### src/rtl/conv2_buf_5ks_if.sv
// Pixel stream in, 5x5 window out: the bus between the pooled feature-map source,
// the conv2 window buffer and the conv2 calculation stage.
interface conv2_buf_5ks_if #(
    parameter int unsigned DATA_BITS = 12
);
    logic                 valid_in;
    logic [DATA_BITS-1:0] data_in;
    logic [DATA_BITS-1:0] out_data [25];
    logic                 valid_out;
    logic                 frame_done;

    modport master (
        output valid_in, data_in,
        input  out_data, valid_out, frame_done
    );

    modport slave (
        input  valid_in, data_in,
        output out_data, valid_out, frame_done
    );
endinterface

### src/rtl/conv2_buf_5ks.sv
// Streaming 5x5 window generator: shift-register line buffer over a raster pixel stream,
// emitting one registered window per accepted pixel at row >= 4 and col >= 4.
module conv2_buf_5ks #(
    parameter int unsigned WIDTH     = 12,
    parameter int unsigned HEIGHT    = 12,
    parameter int unsigned DATA_BITS = 12
) (
    input logic            clk,
    input logic            rst,
    conv2_buf_5ks_if.slave bus
);
    localparam int unsigned LEN      = 4 * WIDTH + 5;
    localparam int unsigned COL_BITS = $clog2(WIDTH);
    localparam int unsigned ROW_BITS = $clog2(HEIGHT);

    logic [DATA_BITS-1:0] line_q [LEN];
    // tap[k] is the pixel accepted k pixels before the one on data_in
    logic [DATA_BITS-1:0] tap    [LEN];
    logic [DATA_BITS-1:0] win_d  [25];
    logic [DATA_BITS-1:0] win_q  [25];
    logic [COL_BITS-1:0]  col_q, col_d;
    logic [ROW_BITS-1:0]  row_q, row_d;
    logic                 col_last, row_last, win_hit;
    logic                 valid_q, done_q;

    assign tap[0] = bus.data_in;
    for (genvar k = 1; k < LEN; k++) begin : g_tap
        assign tap[k] = line_q[k-1];
    end

    for (genvar r = 0; r < 5; r++) begin : g_row
        for (genvar c = 0; c < 5; c++) begin : g_col
            assign win_d[5*r+c] = tap[(4-r)*WIDTH + (4-c)];
        end
    end

    always_comb begin
        col_last = (col_q == COL_BITS'(WIDTH - 1));
        row_last = (row_q == ROW_BITS'(HEIGHT - 1));
        win_hit  = bus.valid_in && (col_q >= COL_BITS'(4)) && (row_q >= ROW_BITS'(4));
        col_d    = col_q;
        row_d    = row_q;
        if (bus.valid_in) begin
            col_d = col_last ? '0 : col_q + 1'b1;
            if (col_last) begin
                row_d = row_last ? '0 : row_q + 1'b1;
            end
        end
    end

    always_ff @(posedge clk) begin
        if (rst) begin
            col_q   <= '0;
            row_q   <= '0;
            valid_q <= 1'b0;
            done_q  <= 1'b0;
            for (int unsigned i = 0; i < LEN; i++) line_q[i] <= '0;
            for (int unsigned i = 0; i < 25; i++) win_q[i] <= '0;
        end else begin
            col_q   <= col_d;
            row_q   <= row_d;
            valid_q <= win_hit;
            done_q  <= bus.valid_in && col_last && row_last;
            if (bus.valid_in) begin
                line_q[0] <= bus.data_in;
                for (int unsigned i = 1; i < LEN; i++) line_q[i] <= line_q[i-1];
            end
            if (win_hit) begin
                win_q <= win_d;
            end
        end
    end

    assign bus.out_data   = win_q;
    assign bus.valid_out  = valid_q;
    assign bus.frame_done = done_q;
endmodule

### src/flat_wrapper.sv
// flat-port wrapper written by rule: the top's interface ports become plain ports
module conv2_buf_5ks_flat 
#(
    parameter int unsigned WIDTH     = 12,
    parameter int unsigned HEIGHT    = 12,
    parameter int unsigned DATA_BITS = 12
)
  (clk, rst, bus_valid_in, bus_data_in, bus_out_data, bus_valid_out, bus_frame_done);
  conv2_buf_5ks_if #(.DATA_BITS(DATA_BITS)) bus_i ();
  input logic clk;
  input logic rst;
  input wire logic [$bits(bus_i.valid_in)-1:0] bus_valid_in;
  input wire logic [$bits(bus_i.data_in)-1:0] bus_data_in;
  output wire logic [$bits(bus_i.out_data)-1:0] bus_out_data;
  output wire logic [$bits(bus_i.valid_out)-1:0] bus_valid_out;
  output wire logic [$bits(bus_i.frame_done)-1:0] bus_frame_done;
  assign bus_i.valid_in = bus_valid_in;
  assign bus_i.data_in = bus_data_in;
  assign bus_out_data = {>>{bus_i.out_data}};
  assign bus_valid_out = bus_i.valid_out;
  assign bus_frame_done = bus_i.frame_done;
  conv2_buf_5ks #(.WIDTH(WIDTH), .HEIGHT(HEIGHT), .DATA_BITS(DATA_BITS)) u_core (.clk(clk), .rst(rst), .bus(bus_i));
endmodule
### config.mk
export PLATFORM = asap7
export DESIGN_NAME = conv2_buf_5ks_flat
export DESIGN_NICKNAME = d
export VERILOG_FILES = /design/src/rtl/conv2_buf_5ks_if.sv /design/src/rtl/conv2_buf_5ks.sv /design/src/flat_wrapper.sv
export SDC_FILE = /design/constraint.sdc
export NUM_CORES = 1
export LEC_CHECK = 0
export ABC_AREA = 1
export BUFFER_PORTS_ARGS = -buffer_cell BUFx4_ASAP7_75t_R
export CORE_MARGIN = 1
export CORE_UTILIZATION = 40
export CORNER = WC
export DETAILED_ROUTE_END_ITERATION = 8
export GPL_TIMING_DRIVEN = 0
export MAX_ROUTING_LAYER = M5
export REMOVE_ABC_BUFFERS = 1
export SYNTH_ARGS = -nofsm -noshare
export SYNTH_HDL_FRONTEND = slang
export SYNTH_SLANG_ARGS = --single-unit
### constraint.sdc
# times in ps, capacitances in fF
create_clock -name clk -period 956 [get_ports clk]
set_clock_uncertainty 15 [all_clocks]
set_input_delay 95.6 -clock clk [delete_from_list [all_inputs] [get_ports clk]]
set_output_delay 95.6 -clock clk [all_outputs]
set_load 2 [all_outputs]
### asap7_excerpts/config.mk
# Excerpt of asap7/config.mk
# A value set with ?= is a default, which the design's own settings replace.
export DONT_USE_CELLS          = *x1p*_ASAP7* *xp*_ASAP7*
export DONT_USE_CELLS          += SDF* ICG*
export IO_PLACER_H             ?= M4
export IO_PLACER_V             ?= M5
export PLACE_DENSITY ?= 0.60
export MIN_ROUTING_LAYER       ?= M2
export MIN_CLK_ROUTING_LAYER   ?= M4
export MAX_ROUTING_LAYER       ?= M7
### asap7_excerpts/tech.lef
# Excerpt of asap7/lef/asap7_tech_1x_201209.lef
LAYER M1
  TYPE ROUTING ;
  DIRECTION VERTICAL ;
  PITCH 0.036 ;
  WIDTH 0.018 ;
END M1
LAYER M2
  TYPE ROUTING ;
  DIRECTION HORIZONTAL ;
  WIDTH 0.018 ;
  PITCH 0.045 0.036 ;
END M2
LAYER M3
  TYPE ROUTING ;
  DIRECTION VERTICAL ;
  PITCH 0.036 ;
  WIDTH 0.018 ;
END M3
LAYER M4
  TYPE ROUTING ;
  DIRECTION HORIZONTAL ;
  PITCH 0.048 ;
  WIDTH 0.024 ;
END M4
LAYER M5
  TYPE ROUTING ;
  DIRECTION VERTICAL ;
  PITCH 0.048 ;
  WIDTH 0.024 ;
END M5
LAYER M6
  TYPE ROUTING ;
  DIRECTION HORIZONTAL ;
  PITCH 0.064 ;
  WIDTH 0.032 ;
END M6
LAYER M7
  TYPE ROUTING ;
  DIRECTION VERTICAL ;
  PITCH 0.064 ;
  WIDTH 0.032 ;
  TYPE ROUTING ;
  DIRECTION VERTICAL ;
END M7
# Excerpt of asap7/lef/asap7sc7p5t_28_R_1x_220121a.lef
SITE asap7sc7p5t
  CLASS CORE ;
  SIZE 0.054 BY 0.270 ;
END asap7sc7p5t
### asap7_excerpts/setRC.tcl
# Excerpt of asap7/setRC.tcl
# Resistance in kohm and capacitance in fF, per um of wire. Final timing uses extracted values instead.
set_layer_rc -layer M2 -resistance 4.62311E-02 -capacitance 1.84542E-01
set_layer_rc -layer M3 -resistance 3.63251E-02 -capacitance 1.53955E-01
set_layer_rc -layer M4 -resistance 2.03083E-02 -capacitance 1.89434E-01
set_layer_rc -layer M5 -resistance 1.93005E-02 -capacitance 1.71593E-01
set_layer_rc -layer M6 -resistance 1.18619E-02 -capacitance 1.76146E-01
set_layer_rc -layer M7 -resistance 1.25311E-02 -capacitance 1.47030E-01
set_wire_rc -signal -resistance 3.23151E-02 -capacitance 1.73323E-01
set_wire_rc -clock -resistance 5.13971E-02 -capacitance 1.44549E-01
### asap7_excerpts/cells.lib
/* Parts of the Liberty data used for synthesis and timing (excerpt, values as in the source). It
   holds, for a selection of cell families, the type with the most instances after synthesis of the
   first run. It also covers part of the worst setup path after synthesis of the first run. Some of
   that path's arcs have their delay table, with only the index points near the path's slews and
   loads. Of an arc's conditions, only those that set its delay on the path are kept. All files have
   the units and conditions of the first. Everything else is left out. */
/* asap7/lib/NLDM/asap7sc7p5t_AO_RVT_SS_nldm_211120.lib.gz */
library (asap7sc7p5t_AO_RVT_SS_nldm_211120) {
  delay_model : table_lookup;
  capacitive_load_unit (1,ff);
  leakage_power_unit : "1pW";
  time_unit : "1ps";
  voltage_unit : "1V";
  nom_temperature : 100;
  nom_voltage : 0.63;
  operating_conditions (PVT_0P63V_100C) {
    process : 1;
    temperature : 100;
    voltage : 0.63;
  }
  lu_table_template (delay_template_7x7_x1) {
    variable_1 : input_net_transition;
    variable_2 : total_output_net_capacitance;
  }
  cell (AO22x1_ASAP7_75t_R) {
    area : 0.13122;
    leakage_power () {
      value : 1510.12;
    }
    pin (Y) {
      direction : output;
      function : "(A1 * A2) + (B1 * B2)";
    }
    pin (A1) {
      direction : input;
      capacitance : 0.347415;
    }
    pin (A2) {
      direction : input;
      capacitance : 0.380679;
    }
    pin (B1) {
      direction : input;
      capacitance : 0.36981;
    }
    pin (B2) {
      direction : input;
      capacitance : 0.395381;
    }
  }
  cell (AOI21x1_ASAP7_75t_R) {
    area : 0.11664;
    pin (Y) {
      direction : output;
      function : "(!A1 * !B) + (!A2 * !B)";
      timing () {
        related_pin : "B";
        timing_sense : negative_unate;
        timing_type : combinational;
        when : "(A1 * !A2)";
        cell_rise (delay_template_7x7_x1) {
          index_1 ("20, 40, 80");
          index_2 ("0.36, 0.72, 1.44");
          values ( \
            "17.0664, 19.4792, 24.1901", \
            "21.4104, 24.5949, 30.3571", \
            "26.7855, 31.1011, 38.696" \
          );
        }
      }
    }
    pin (A1) {
      direction : input;
      capacitance : 1.02945;
    }
    pin (A2) {
      direction : input;
      capacitance : 0.885352;
    }
    pin (B) {
      direction : input;
      capacitance : 1.06635;
    }
  }
}
/* asap7/lib/NLDM/asap7sc7p5t_INVBUF_RVT_SS_nldm_220122.lib.gz */
library (asap7sc7p5t_INVBUF_RVT_SS_nldm_211120) {
  lu_table_template (delay_template_7x7_x1) {
    variable_1 : input_net_transition;
    variable_2 : total_output_net_capacitance;
  }
  cell (BUFx12f_ASAP7_75t_R) {
    area : 0.26244;
    pin (Y) {
      direction : output;
      function : "A";
      timing () {
        related_pin : "A";
        timing_sense : positive_unate;
        timing_type : combinational;
        cell_rise (delay_template_7x7_x1) {
          index_1 ("20, 40");
          index_2 ("5.76, 11.52, 23.04");
          values ( \
            "26.4584, 30.3715, 37.3318", \
            "32.95, 36.8993, 43.8158" \
          );
        }
      }
    }
    pin (A) {
      direction : input;
      capacitance : 2.17579;
    }
  }
  cell (BUFx6f_ASAP7_75t_R) {
    area : 0.1458;
    pin (Y) {
      direction : output;
      function : "A";
      timing () {
        related_pin : "A";
        timing_sense : positive_unate;
        timing_type : combinational;
        cell_rise (delay_template_7x7_x1) {
          index_1 ("10, 20, 40");
          index_2 ("5.76, 11.52");
          values ( \
            "26.2877, 32.9521", \
            "29.8465, 36.5101", \
            "36.4116, 43.1712" \
          );
        }
      }
    }
    pin (A) {
      direction : input;
      capacitance : 1.11924;
    }
  }
  cell (INVx1_ASAP7_75t_R) {
    area : 0.04374;
    leakage_power () {
      value : 707.158;
    }
    pin (Y) {
      direction : output;
      function : "!A";
    }
    pin (A) {
      direction : input;
      capacitance : 0.578766;
    }
  }
}
/* asap7/lib/NLDM/asap7sc7p5t_OA_RVT_SS_nldm_211120.lib.gz */
library (asap7sc7p5t_OA_RVT_SS_nldm_211120) {
  lu_table_template (delay_template_7x7_x1) {
    variable_1 : input_net_transition;
    variable_2 : total_output_net_capacitance;
  }
  cell (OAI21x1_ASAP7_75t_R) {
    area : 0.11664;
    leakage_power () {
      value : 1909.21;
    }
    pin (Y) {
      direction : output;
      function : "(!A1 * !A2) + (!B)";
      timing () {
        related_pin : "A2";
        timing_sense : negative_unate;
        timing_type : combinational;
        cell_fall (delay_template_7x7_x1) {
          index_1 ("10, 20, 40");
          index_2 ("0.72, 1.44, 2.88");
          values ( \
            "12.3579, 15.5577, 21.8697", \
            "14.9205, 18.25, 24.5321", \
            "18.8855, 22.7291, 29.7873" \
          );
        }
      }
    }
    pin (A1) {
      direction : input;
      capacitance : 1.02824;
    }
    pin (A2) {
      direction : input;
      capacitance : 0.874367;
    }
    pin (B) {
      direction : input;
      capacitance : 1.16756;
    }
  }
}
/* asap7/lib/NLDM/asap7sc7p5t_SEQ_RVT_SS_nldm_220123.lib */
library (asap7sc7p5t_SEQ_RVT_SS_nldm_220123) {
  lu_table_template (delay_template_7x7) {
    variable_1 : input_net_transition;
    variable_2 : total_output_net_capacitance;
  }
  cell (DFFHQNx1_ASAP7_75t_R) {
    area : 0.2916;
    leakage_power () {
      value : 3148.24;
    }
    pin (QN) {
      direction : output;
      function : "IQN";
      timing () {
        related_pin : "CLK";
        timing_sense : non_unate;
        timing_type : rising_edge;
        cell_fall (delay_template_7x7) {
          index_1 ("5, 10");
          index_2 ("1.44, 2.88, 5.76");
          values ( \
            "77.2515, 90.3294, 109.369", \
            "79.0601, 92.1511, 111.196" \
          );
        }
      }
    }
    pin (CLK) {
      direction : input;
      capacitance : 0.446638;
    }
    pin (D) {
      direction : input;
      capacitance : 0.524726;
    }
    ff (IQN,IQNN) {
      clocked_on : "CLK";
      next_state : "!D";
    }
  }
}
/* asap7/lib/NLDM/asap7sc7p5t_SIMPLE_RVT_SS_nldm_211120.lib.gz */
library (asap7sc7p5t_SIMPLE_RVT_SS_nldm_211120) {
  lu_table_template (delay_template_7x7_x1) {
    variable_1 : input_net_transition;
    variable_2 : total_output_net_capacitance;
  }
  cell (AND3x1_ASAP7_75t_R) {
    area : 0.08748;
    pin (Y) {
      direction : output;
      function : "(A * B * C)";
      timing () {
        related_pin : "A";
        timing_sense : positive_unate;
        timing_type : combinational;
        cell_rise (delay_template_7x7_x1) {
          index_1 ("20, 40");
          index_2 ("0.72, 1.44");
          values ( \
            "36.3848, 42.2546", \
            "42.2451, 48.0964" \
          );
        }
      }
    }
    pin (A) {
      direction : input;
      capacitance : 0.548668;
    }
    pin (B) {
      direction : input;
      capacitance : 0.511133;
    }
    pin (C) {
      direction : input;
      capacitance : 0.510343;
    }
  }
  cell (NAND2x1_ASAP7_75t_R) {
    area : 0.08748;
    pin (Y) {
      direction : output;
      function : "(!A) + (!B)";
      timing () {
        related_pin : "A";
        timing_sense : negative_unate;
        timing_type : combinational;
        cell_rise (delay_template_7x7_x1) {
          index_1 ("40, 80");
          index_2 ("0.72, 1.44");
          values ( \
            "27.0473, 32.5429", \
            "36.5192, 44.0199" \
          );
        }
      }
    }
    pin (A) {
      direction : input;
      capacitance : 0.924899;
    }
    pin (B) {
      direction : input;
      capacitance : 0.924444;
    }
  }
}
---- Word level (Yosys, flattened, before mapping) ----
Memory sizes are Yosys's and may differ from the RTL's.
Index checks and enable logic that the tools add are counted.
word-level totals
  bits in registers ....................... 310
  bits in latches ......................... 0
  memory bits (writable) .................. 636
  ROM bits ................................ 0
  bits of input ports ..................... 15
  output and inout bits ................... 302
  word-level logic and storage cells ...... 154
  memories kept ........................... 1
memories
  name           depth  width  rd ports  clocked after memory_dff  write ports  RTL line             text
  u_core.line_q  53     12     52        0                         53           conv2_buf_5ks.sv:16  logic [DATA_BITS-1:0] line_q [LEN];
cells by class
  add/subtract/negate cells ............... 2
  multiply operators ...................... 0
  div/mod/pow operators ................... 0
  order comparisons ....................... 2
  equality and inequality tests ........... 2
  shift-type cells ........................ 0
  mux-type cells .......................... 60
  bitwise logic cells ..................... 53
  reductions and logical operators ........ 5
operator list
  operator             number
  $mux 12              53
  $or 1x1->1           53
  $add 4x1->4 const B  2
  $eq 4x4->1 const B   2
  $ge 4x3->1 const B   2
  $mux 4               2
  $mux 1               5
  $logic_and 1x1->1    4
  $reduce_and 2->1     1

---- Depth between registers and ports, before layout ----
Gate-level depths: netlist of the first run.
  word-level depth ........................ 4
  mapped depth ............................ 7
  depth with buffers taken out ............ 6

---- Worst setup path before layout of the first run ----
OpenSTA, ideal clock, no wires.
  kind .................................... register -> register
  start ................................... register u_core.col_q[3]
  end ..................................... register u_core.win_q (netlist bit u_core.bus.out_data[0])
  library setup time ...................... 30.0 ps
  arrival ................................. 315.5 ps
  data required time ...................... 911.0 ps
  slack ................................... 595.6 ps
  stages on the path, launching flop included .. 8
  path buffers ............................ 3
  period minus slack after synthesis ...... 360.4 ps
  cell sequence ........................... DFFHQNx1 -> NAND2x1 -> AND3x1 -> BUFx6f -> BUFx12f -> BUFx12f -> OAI21x1 -> AOI21x1
between the ends
  longest elaborated chain between the ends .. 3
ends and longest elaborated chain
  item                             RTL line             text
  start, declared                  conv2_buf_5ks.sv:21  logic [COL_BITS-1:0] col_q, col_d;
  start signal, assigned           conv2_buf_5ks.sv:60  col_q <= col_d;
  $ge 4x3->1                       conv2_buf_5ks.sv:40  win_hit = bus.valid_in && (col_q >= COL_BITS'(4)) && (row_q >= ROW_BITS'(4));
  $logic_and 1x1->1 (2 in series)  conv2_buf_5ks.sv:40
  end signal, assigned             conv2_buf_5ks.sv:69  win_q <= win_d;
  end, declared                    conv2_buf_5ks.sv:20  logic [DATA_BITS-1:0] win_q [25];
Every way passes these cells.
A chain may end at the register's enable or synchronous reset.

---- Worst setup path after layout of the first run ----
  start ................................... register u_core.col_q[3]
  end ..................................... register u_core.win_q (netlist bit u_core.bus.out_data[32]), read port of u_core.line_q
The elaborated chain is that of the path after synthesis.

---- Use of the excerpt's cells after synthesis of the first run ----
instances and area
  cell                           number  total area (µm²)
  INVx1                          944     41.291
  DFFHQNx1                       934     272.354
  AO22x1                         614     80.569
  AOI21x1                        304     35.459
  OAI21x1                        303     35.342
  BUFx12f                        32      8.398
  BUFx6f                         26      3.791
  NAND2x1                        7       0.612
  AND3x1                         5       0.437
  types not in the excerpt (16)  212     18.210
  all cells                      3381    496.464

---- Cell delays on the worst setup path before layout of the first run ----
OpenSTA, ideal clock, no wires.
launch
  kind .................................... register -> register
  launch clock arrival .................... 0.0 ps
arcs
  cell      timing arc  edges       input slew (ps)  load capacitance (fF)  cell delay (ps)  output arrival (ps)
  DFFHQNx1  CLK->QN     rise->fall  0.0              3.23                   90.8             90.8
  NAND2x1   A->Y        fall->rise  58.2             1.06                   34.4             125.2
  AND3x1    A->Y        rise->rise  36.9             1.12                   44.6             169.8
  BUFx6f    A->Y        rise->rise  25.9             9.88                   36.6             206.4
  BUFx12f   A->Y        rise->rise  29.6             21.76                  39.7             246.1
  BUFx12f   A->Y        rise->rise  34.0             8.74                   33.0             279.1
  OAI21x1   A2->Y       rise->fall  18.2             1.06                   16.0             295.1
  AOI21x1   B->Y        fall->rise  29.2             0.52                   20.3             315.5
end of the path
  arrival ................................. 315.5 ps
  data required time ...................... 911.0 ps
  slack ................................... 595.6 ps

==> impl_metrics.env, run 1 <==
export IMPL_status="finished clean"
export IMPL_cp_arrival_ps=907
export IMPL_io_buffers=316
export IMPL_detail_route_iter0_violations=574
export IMPL_cp_cell_sequence="NAND2x1 -> AND3x4 -> BUFx16f -> BUFx12f -> BUFx16f -> BUFx16f -> BUFx16f -> BUFx12f -> BUFx16f -> BUFx16f -> BUFx16f -> OAI21x1 -> AOI21x1"
export IMPL_nets=3626
export IMPL_cts_sinks=934
export IMPL_critical_path_required_ps=1058
export IMPL_synth_ff_type="DFFHQNx1"
export IMPL_worstHoldStart="rst"
export IMPL_worstSetupStartpoint="u_core.col_q[3]$_SDFFE_PP0P_"
export IMPL_crit_top_cell="BUFx16f"
export IMPL_placed_area_um2=531.6
export IMPL_grt_pass1_wl_um=12310
export IMPL_final_hold_viol_count=0
export IMPL_grt_max_degree=62
export IMPL_path_buf_inv=9
export IMPL_rrSetupSlack_ps=152
export IMPL_whs_ps=23.03
export IMPL_end_kind="flip-flop"
export IMPL_synth_top_area_cell="DFFHQNx1"
export IMPL_finalCriticalPeriod_ps=804.4
export IMPL_grt_pass1_vias=24670
export IMPL_wire_per_inst_um=1.886
export IMPL_avgSynthCellArea_um2=0.1468
export IMPL_worst_path_max_delay_cell="DFFHQNx1"
export IMPL_yosysMostFrequentCell="INVx1"
export IMPL_synth_seq_area_share_pct=54.86
export IMPL_viasPerCell=6.679
export IMPL_final_cell_area_um2=555.4
export IMPL_setup_viol=0
export IMPL_ys_types=25
export IMPL_path_delay_family="buffers and inverters"
export IMPL_netlist_area_um2=496.5
export IMPL_utilization_pct=45.01
export IMPL_firstDrtPassIters=4
export IMPL_startpoint_type="flip-flop"
export IMPL_post_cts_resized=0
export IMPL_max_slew_margin_pct=18.88
export IMPL_rows=130
export IMPL_ys_ff_latch=934
export IMPL_vdd_drop_max_mv=1.472
export IMPL_dieArea_um2=1386
export IMPL_finalCritPeriodShare_pct=84.14
export IMPL_slowest_delay_ps=101
export IMPL_cts_tree="built"
export IMPL_final_cells=3978
export IMPL_post_dp_hpwl_um=5190
export IMPL_wirelength_um=7502
export IMPL_path_clk_slew_ps=24
export IMPL_synth_area_leaders="DFFHQNx1 (55%), AO22x1 (16%), INVx1 (8.3%)"
export IMPL_power_density_nw_per_um2=2924
export IMPL_htreeDepth=2
export IMPL_fmax_ghz=1.243
export IMPL_clkLatencyLatePin_ps=152
export IMPL_p_leak_nw=7525
export IMPL_ios=317
export IMPL_crit_fanout=33
export IMPL_place_congestion=0.5520
export IMPL_maxCapViolCount=0
export IMPL_rsz0062_at_grt="no"
export IMPL_die_h_um=37.23
export IMPL_gr_usage_all_layers_pct=8.444
export IMPL_antenna_cells=0
export IMPL_async_flop_share_pct=0
export IMPL_start_util_pct=40.24
export IMPL_total_power_mw=1.624
export IMPL_die_width_um=37.23
export IMPL_drc_errors=0
export IMPL_cts_buffer_depth=3
export IMPL_synth_top_area_share_pct=54.86
export IMPL_synth_common_cells="INVx1 (944), DFFHQNx1 (934), AO22x1 (614)"
export IMPL_cts_setup_buffers=0
export IMPL_worst_setup_path_type="reg -> reg"
export IMPL_syn_to_final_growth_pct=11.86
export IMPL_design_core_area_um2=1234
export IMPL_vias=26570
export IMPL_grt_overflow_total=0
export IMPL_hp_class="in -> reg"
export IMPL_slew_violations=0
export IMPL_placedCellCount=3856
export IMPL_cts_buffers=51
export IMPL_cts_root_buf="BUFx8"
export IMPL_drive_above_1_share_pct=14.51
export IMPL_netlist_instances=3381
export IMPL_antenna_left=0
export IMPL_ys_warnings_count=1
export IMPL_regToRegStartpoint="u_core.col_q[3]$_SDFFE_PP0P_"
export IMPL_tightest_slew_ps=259.6
cell families after synthesis:
family,Yosys count,share of synthesized area [%]
xor gates and xnor gates,1,0.03230
and+or+nand+nor,27,0.5462
buffers and inverters,1186,13.73
AOI/OAI and AO/OA,1233,30.84
DFF,934,54.86
metrics by stage:
step | worst slack (ps) | setup TNS (ps)
floorplan | -3433 | -1122800
global placement | -4273 | -1730680
detailed placement | 184.0 | 0
CTS | 171.9 | 0
global route | 123.8 | 0
finish | 151.6 | 0
layout by cell type (no fill, tap or decap), drive strengths merged:
master,n
DFFHQN,934
AO21,1
NAND2,7
AOI211,1
INV,954
NAND3,3
AND4,1
BUF,502
NOR2,8
AND3,5
AOI21,304
OAI21,303
AO22,624
CKINVDC,1
XOR2,1
OR2,2
AND2,1
flip-flops by register name, summed over array words and instances (netlist names):
name,count
u_core.bus.out_data,300
u_core.bus.valid_out,1
u_core.line_q,624
u_core.row_q,4
u_core.bus.frame_done,1
u_core.col_q,4
cell type report:
| type | count | area (um2) |
|---|---|---|
| clock buffers | 85 | 20.72 |
| clock inverters | 9 | 0.9914 |
| fillers | 5714 | 678.6 |
| inverters | 946 | 41.58 |
| multi-input cells | 1261 | 156.1 |
| flip-flops and latches | 934 | 272.4 |
| well taps | 326 | 9.506 |
| repair buffers | 417 | 54.12 |
per-layer routing:
metal	GRT usage, %	wire [um]	vias up
M7	-	0	-
M3	12.11	3378	679
M5	1.420	224	0
M6	-	0	0
M1	-	-	11320
M4	2.188	498	248
M2	16.18	3400	14320
worst register-to-register path, stage by stage (launching register included):
cell and delay [ps]:
DFFHQNx1 101, NAND2x1 41, AND3x4 89, BUFx16f 63
BUFx12f 51, BUFx16f 50, BUFx16f 48, BUFx16f 61
BUFx12f 48, BUFx16f 44, BUFx16f 47, BUFx16f 53
OAI21x1 35, AOI21x1 25
final timing paths:
kind                                                               to  cells after the start
worst max-delay path             u_core.bus.out_data[32]$_SDFFE_PP0P_                     13
worst min-delay path                 u_core.bus.frame_done$_SDFF_PP0_                      4
worst max register to register   u_core.bus.out_data[32]$_SDFFE_PP0P_                     13
worst min register to register  u_core.bus.out_data[154]$_SDFFE_PP0P_                      1
repair_timing:
| action | 4_1_cts | 5_1_grt |
|---|---|---|
| setup endpoints to repair | 0 | 0 |
| hold endpoints to repair | 32 | 0 |
| hold buffers | 28 | 0 |
power breakdown:
group          total (mW)  internal, mW  switching (mW)
Sequential          0.917         0.914         0.00114
Clock               0.660         0.355           0.305
Combinational      0.0470        0.0149          0.0274
No activity file was read; power rests on OpenSTA's default activity.
==> run 2: changes to the inputs <==
==> constraint.sdc (replaced) <==
# times in ps, capacitances in fF
create_clock -name clk -period 660 [get_ports clk]
set_clock_uncertainty 15 [all_clocks]
set_input_delay 66 -clock clk [delete_from_list [all_inputs] [get_ports clk]]
set_output_delay 66 -clock clk [all_outputs]
set_load 2 [all_outputs]
==> impl_metrics.env, run 2 (synthesis gave the netlist of run 1 again) <==
export IMPL_max_slew_margin_pct=27.15
export IMPL_most_common_layout_cells="INVx1 (944), DFFHQNx1 (934), AO22x1 (614)"
export IMPL_dr_wl_m4_um=498
export IMPL_final_hold_viol_count=0
export IMPL_p_int_mw=1.860
export IMPL_firstDrtPassIters=4
export IMPL_antenna_cells=0
export IMPL_layout_commonest_cell="INVx1"
export IMPL_cts_buffer_depth=3
export IMPL_grt_overflow_total=0
export IMPL_regMostFlops="u_core.line_q"
export IMPL_rows=130
export IMPL_largest_register_ffs=624
export IMPL_endpoint="u_core.bus.out_data[10]$_SDFFE_PP0P_"
export IMPL_vdd_drop_max_mv=2.133
export IMPL_syn_to_final_growth_pct=12.43
export IMPL_setup_viol=0
export IMPL_vias=26880
export IMPL_io_buffers=316
export IMPL_worst_path_max_delay_cell="DFFHQNx1"
export IMPL_status="finished clean"
export IMPL_path_delay_family="buffers and inverters"
export IMPL_crit_top_cell="BUFx16f"
export IMPL_slowest_delay_ps=88
export IMPL_place_congestion=0.5520
export IMPL_tightest_slew_ps=233.1
export IMPL_comb_power_share_pct=2.9
export IMPL_ios=317
export IMPL_hp_class="in -> reg"
export IMPL_cp_depth=10
export IMPL_dieArea_um2=1386
export IMPL_cts_tree="built"
export IMPL_path_buf_inv=6
export IMPL_finalCritPeriodShare_pct=97.68
export IMPL_detail_route_iter0_violations=591
export IMPL_maxCapViolCount=0
export IMPL_swShare_pct=20.57
export IMPL_grt_pass1_vias=24830
export IMPL_rr_endpoint="u_core.bus.out_data[10]$_SDFFE_PP0P_"
export IMPL_critical_path_required_ps=763
export IMPL_worstSetupStartpoint="u_core.row_q[3]$_SDFFE_PP0P_"
export IMPL_wire_per_inst_um=1.905
export IMPL_gr_usage_all_layers_pct=8.508
export IMPL_cts_sinks=934
export IMPL_cp_cell_sequence="NAND2x1 -> AND3x4 -> BUFx24 -> BUFx16f -> BUFx12f -> BUFx16f -> BUFx16f -> BUFx16f -> OAI21x1 -> AOI21x1"
export IMPL_power_density_nw_per_um2=4213
export IMPL_end_kind="flip-flop"
export IMPL_top_layer="M5"
export IMPL_drive_above_1_share_pct=15.55
export IMPL_antenna_left=0
export IMPL_worst_setup_path_type="reg -> reg"
export IMPL_start_util_pct=40.24
export IMPL_slew_violations=0
export IMPL_crit_fanout=95
export IMPL_clockPowerShare_pct=40.6
export IMPL_switching_power_mw=0.4838
export IMPL_layout_setup_ws_ps=15.33
export IMPL_startpoint_type="flip-flop"
export IMPL_viasPerCell=6.682
export IMPL_p_seq_share_pct=56.5
export IMPL_grt_max_degree=71
export IMPL_path_clk_slew_ps=23
export IMPL_htreeDepth=2
export IMPL_r2r_cells=10
export IMPL_total_power_mw=2.352
export IMPL_wirelength_um=7662
export IMPL_die_h_um=37.23
export IMPL_die_width_um=37.23
export IMPL_design_core_area_um2=1234
export IMPL_rrSetupSlack_ps=15
export IMPL_fmax_ghz=1.551
export IMPL_drc_errors=0
export IMPL_wl_m3_um=3474
export IMPL_p_leak_nw=7562
export IMPL_nets=3671
export IMPL_cts_root_buf="BUFx8"
export IMPL_grt_pass1_wl_um=12390
export IMPL_regToRegStartpoint="u_core.row_q[3]$_SDFFE_PP0P_"
export IMPL_cts_buffers=51
export IMPL_cp_arrival_ps=748
export IMPL_post_dp_hpwl_um=5190
export IMPL_finalCriticalPeriod_ps=644.7
export IMPL_clkLatencyLatePin_ps=152
export IMPL_pre_cts_ws_ps=-106.8
export IMPL_drt_m2_wl_um=3466
run 2: worst min path at each step:
| stage | start | to | slack [ps] | depth (start not counted) |
|---|---|---|---|---|
| 2_1_floorplan | rst | u_core.row_q[1]$_SDFFE_PP0P_ | 42 | 1 |
| 3_3_place_gp | u_core.line_q[14][11]$_SDFFCE_PN0P_ | u_core.bus.out_data[107]$_SDFFE_PP0P_ | 61 | 1 |
| 3_5_place_dp | u_core.line_q[36][5]$_SDFFCE_PP0P_ | u_core.bus.out_data[197]$_SDFFE_PP0P_ | 62 | 1 |
| 4_1_cts | rst | u_core.row_q[1]$_SDFFE_PP0P_ | 0.8 | 4 |
| 5_1_grt | rst | u_core.line_q[49][11]$_SDFFCE_PP0P_ | 5 | 4 |
| 6_report | rst | u_core.row_q[1]$_SDFFE_PP0P_ | 15 | 4 |
run 2: layout make-up:
| cell class | instances | area, um2 |
|---|---|---|
| inverter | 946 | 41.58 |
| timing repair buffer | 461 | 56.83 |
| sequential | 934 | 272.4 |
| fill | 5695 | 675.7 |
| clock buffer | 85 | 20.72 |
| multi-input combinational | 1262 | 156.2 |
| tap | 326 | 9.506 |
| clock inverter | 9 | 0.9914 |
run 2: stage by stage:
step | TNS [ps] | std cells | area, um2 | hold slack [ps] | utilization (%)
after floorplan | -1378890 | 3141 | 469.8 | 42.32 | -
after global placement | -1985290 | 3783 | 511.5 | 61.18 | 41.46
after detailed placement | -2777 | 3856 | 531.6 | 62.10 | 43.08
after CTS | 0 | 4012 | 557.2 | 0.7999 | 45.16
after global routing | -0.7344 | 4023 | 558.2 | 5.430 | 45.24
final | 0 | 4023 | 558.2 | 14.74 | 45.24
run 2: repair_timing:
| action | 4_1_cts | 5_1_grt |
|---|---|---|
| gates resized for setup | 2 | 2 |
| pin swaps | 3 | 0 |
| endpoints found under the hold margin | 65 | 0 |
| gates cloned | 1 | 3 |
| endpoints found under the setup margin | 67 | 30 |
| hold buffers | 58 | 0 |
| setup buffers | 6 | 10 |
run 2: metal layers:
metal	up-vias	track usage, %
M1	11420	-
M2	14540	16.27
M3	678	12.25
M4	245	2.196
M5	0	1.420
M6	0	-
M7	-	-
run 2: worst min-delay path: stages:
cell and delay, ps:
BUFx2 19, BUFx4 36, BUFx2 56, AOI21x1 22
run 2: power by group through the flow:
stage	Combinational (mW)	Clock (mW)	Sequential, mW
4_1_cts	0.0690	0.978	1.33
3_3_place_gp	0.0459	0	1.37
2_1_floorplan	0.0324	0	1.37
5_1_grt	0.0725	1.02	1.33
3_5_place_dp	0.0646	0	1.37
6_report	0.0683	0.956	1.33
==> run 3: changes to the inputs <==
--- a/config.mk
+++ b/config.mk
@@ -7,12 +7,12 @@
 export LEC_CHECK = 0
 export ABC_AREA = 1
 export BUFFER_PORTS_ARGS = -buffer_cell BUFx4_ASAP7_75t_R
+export CORE_ASPECT_RATIO = 0.6
 export CORE_MARGIN = 1
 export CORE_UTILIZATION = 40
 export CORNER = WC
 export DETAILED_ROUTE_END_ITERATION = 8
 export GPL_TIMING_DRIVEN = 0
-export MAX_ROUTING_LAYER = M5
 export REMOVE_ABC_BUFFERS = 1
 export SYNTH_ARGS = -nofsm -noshare
 export SYNTH_HDL_FRONTEND = slang
==> impl_metrics.env, run 3 (synthesis gave the netlist of run 1 again) <==
export IMPL_regToRegStartpoint="u_core.col_q[3]$_SDFFE_PP0P_"
export IMPL_worstHoldStart="bus_data_in[7]"
export IMPL_finalSetupTns_ps=0
export IMPL_fmax_ghz=1.629
export IMPL_cts_tree="built"
export IMPL_path_clk_slew_ps=26
export IMPL_dr_wl_m4_um=585
export IMPL_antenna_cells=0
export IMPL_htreeDepth=2
export IMPL_post_cts_resized=0
export IMPL_p_seq_share_pct=53.3
export IMPL_io_buffers=316
export IMPL_end_kind="flip-flop"
export IMPL_wirelength_um=7571
export IMPL_p_leak_nw=7620
export IMPL_viasPerCell=6.880
export IMPL_post_dp_hpwl_um=5151
export IMPL_drc_errors=0
export IMPL_maxCapViolCount=0
export IMPL_slowest_delay_ps=101
export IMPL_status="finished clean"
export IMPL_crit_top_cell="BUFx16f"
export IMPL_max_slew_margin_pct=28.19
export IMPL_hp_class="in -> reg"
export IMPL_regMostFlops="u_core.line_q"
export IMPL_startpoint_type="flip-flop"
export IMPL_path_delay_family="buffers and inverters"
export IMPL_switching_power_mw=0.4887
export IMPL_wl_m3_um=3163
export IMPL_start_util_pct=40.49
export IMPL_cp_cell_sequence="NAND2x1 -> AND3x4 -> BUFx16f -> BUFx16f -> BUFx16f -> BUFx16f -> BUFx16f -> OAI21x1 -> AOI21x1"
export IMPL_worst_setup_path_type="reg -> reg"
export IMPL_layout_commonest_cell="INVx1"
export IMPL_finalCritPeriodShare_pct=92.99
export IMPL_swShare_pct=19.61
export IMPL_firstDrtPassIters=4
export IMPL_die_width_um=47.48
export IMPL_cts_buffers=47
export IMPL_crit_fanout=34
export IMPL_clkLatencyLatePin_ps=123
export IMPL_place_congestion=0.5124
export IMPL_gr_usage_all_layers_pct=6.463
export IMPL_ios=317
export IMPL_comb_power_share_pct=2.6
export IMPL_antenna_left=0
export IMPL_grt_max_degree=62
export IMPL_grt_overflow_total=0
export IMPL_slew_violations=0
export IMPL_design_core_area_um2=1226
export IMPL_power_density_nw_per_um2=4471
export IMPL_dieArea_um2=1391
export IMPL_grt_pass1_vias=24150
export IMPL_placed_area_um2=529.2
export IMPL_fill_cells=5580
export IMPL_drt_m2_wl_um=3601
export IMPL_wire_per_inst_um=1.944
export IMPL_most_common_layout_cells="INVx1 (944), DFFHQNx1 (934), AO22x1 (614)"
export IMPL_multi_input_area_um2=156.2
export IMPL_cts_buffer_depth=3
export IMPL_tightest_slew_ps=229.8
export IMPL_grt_pass1_wl_um=12220
export IMPL_final_hold_viol_count=0
export IMPL_final_cell_area_um2=557.3
export IMPL_path_buf_inv=5
export IMPL_whs_ps=22.44
export IMPL_rsz0062_at_grt="no"
export IMPL_worst_path_max_delay_cell="DFFHQNx1"
export IMPL_vdd_drop_max_mv=2.297
export IMPL_finalCriticalPeriod_ps=613.8
export IMPL_cts_sinks=934
export IMPL_rows=100
export IMPL_nets=3623
export IMPL_cp_arrival_ps=692
export IMPL_worstSetupStartpoint="u_core.col_q[3]$_SDFFE_PP0P_"
export IMPL_seq_area_um2=272.4
export IMPL_largest_register_ffs=624
export IMPL_setup_viol=0
export IMPL_syn_to_final_growth_pct=12.25
export IMPL_critical_path_required_ps=738
export IMPL_drive_above_1_share_pct=14.30
export IMPL_placedCellCount=3782
export IMPL_detail_route_iter0_violations=565
export IMPL_die_h_um=29.29
export IMPL_clockPowerShare_pct=44.1
export IMPL_p_int_mw=1.995
export IMPL_final_cells=3894
export IMPL_vias=26790
export IMPL_cts_root_buf="BUFx16f"
## run 3: cell count changes in the layout (fill, tap and decap cells not counted), moves of 2 or more
cell / delta
BUFx8: -6
BUFx4f: +4
BUFx12f: -9
INVx5: -2
BUFx16f: -36
BUFx2: -52
BUFx24: +43
## run 3: per-stage QoR
step	worst slack (ps)	util (%)	total power, mW
after global routing	12.79	45.45	2.552
after CTS	36.07	45.44	2.513
after detailed placement	46.36	43.15	1.437
final	46.24	45.45	2.491
after global placement	-4549	41.54	1.419
after floorplan	-3729	-	1.405
## run 3: area by class of cell
cell class | instances | area share [%]
flip-flops and latches | 934 | 48.87
well taps | 251 | 1.313
inverters | 946 | 7.461
clock buffers | 73 | 4.366
repair buffers | 417 | 9.651
multi-input cells | 1262 | 28.03
clock inverters | 11 | 0.3113
## run 3: layer usage
| metal | vias to the layer above | global-route usage [%] | part of all wire (%) |
|---|---|---|---|
| M1 | 11310 | - | - |
| M2 | 14420 | 16.70 | 48 |
| M3 | 767 | 11.32 | 42 |
| M4 | 288 | 2.686 | 7.7 |
| M5 | 0 | 1.250 | 2.9 |
| M6 | 0 | 0 | 0 |
| M7 | - | 0 | 0 |
## run 3: power groups by stage
stage	Clock [mW]	Sequential, mW	Combinational (mW)
global route	1.16	1.33	0.0697
finish	1.10	1.33	0.0658
detailed placement	0	1.37	0.0643
floorplan	0	1.37	0.0324
global placement	0	1.37	0.0460
CTS	1.12	1.33	0.0665
## run 3: worst reg2reg max path, stage by stage, from the launching register on
cell	delay, ps
DFFHQNx1	101
NAND2x1	51
AND3x4	80
BUFx16f	62
BUFx16f	52
BUFx16f	51
BUFx16f	51
BUFx16f	60
OAI21x1	38
AOI21x1	23
## run 3: final timing paths
path | end | slack [ps] | cells past startpoint
hold reg to reg | u_core.bus.out_data[140]$_SDFFE_PP0P_ | 47 | 1
hold / removal | u_core.bus.out_data[7]$_SDFFE_PP0P_ | 22 | 5
setup / recovery | u_core.bus.out_data[75]$_SDFFE_PP0P_ | 46 | 9
setup reg to reg | u_core.bus.out_data[75]$_SDFFE_PP0P_ | 46 | 9
## run 3: timing repair
action | 4_1_cts | 5_1_grt
setup buffers | 0 | 0
setup endpoints to repair | 0 | 10
endpoints found under the hold margin | 31 | 0
hold buffers | 27 | 0
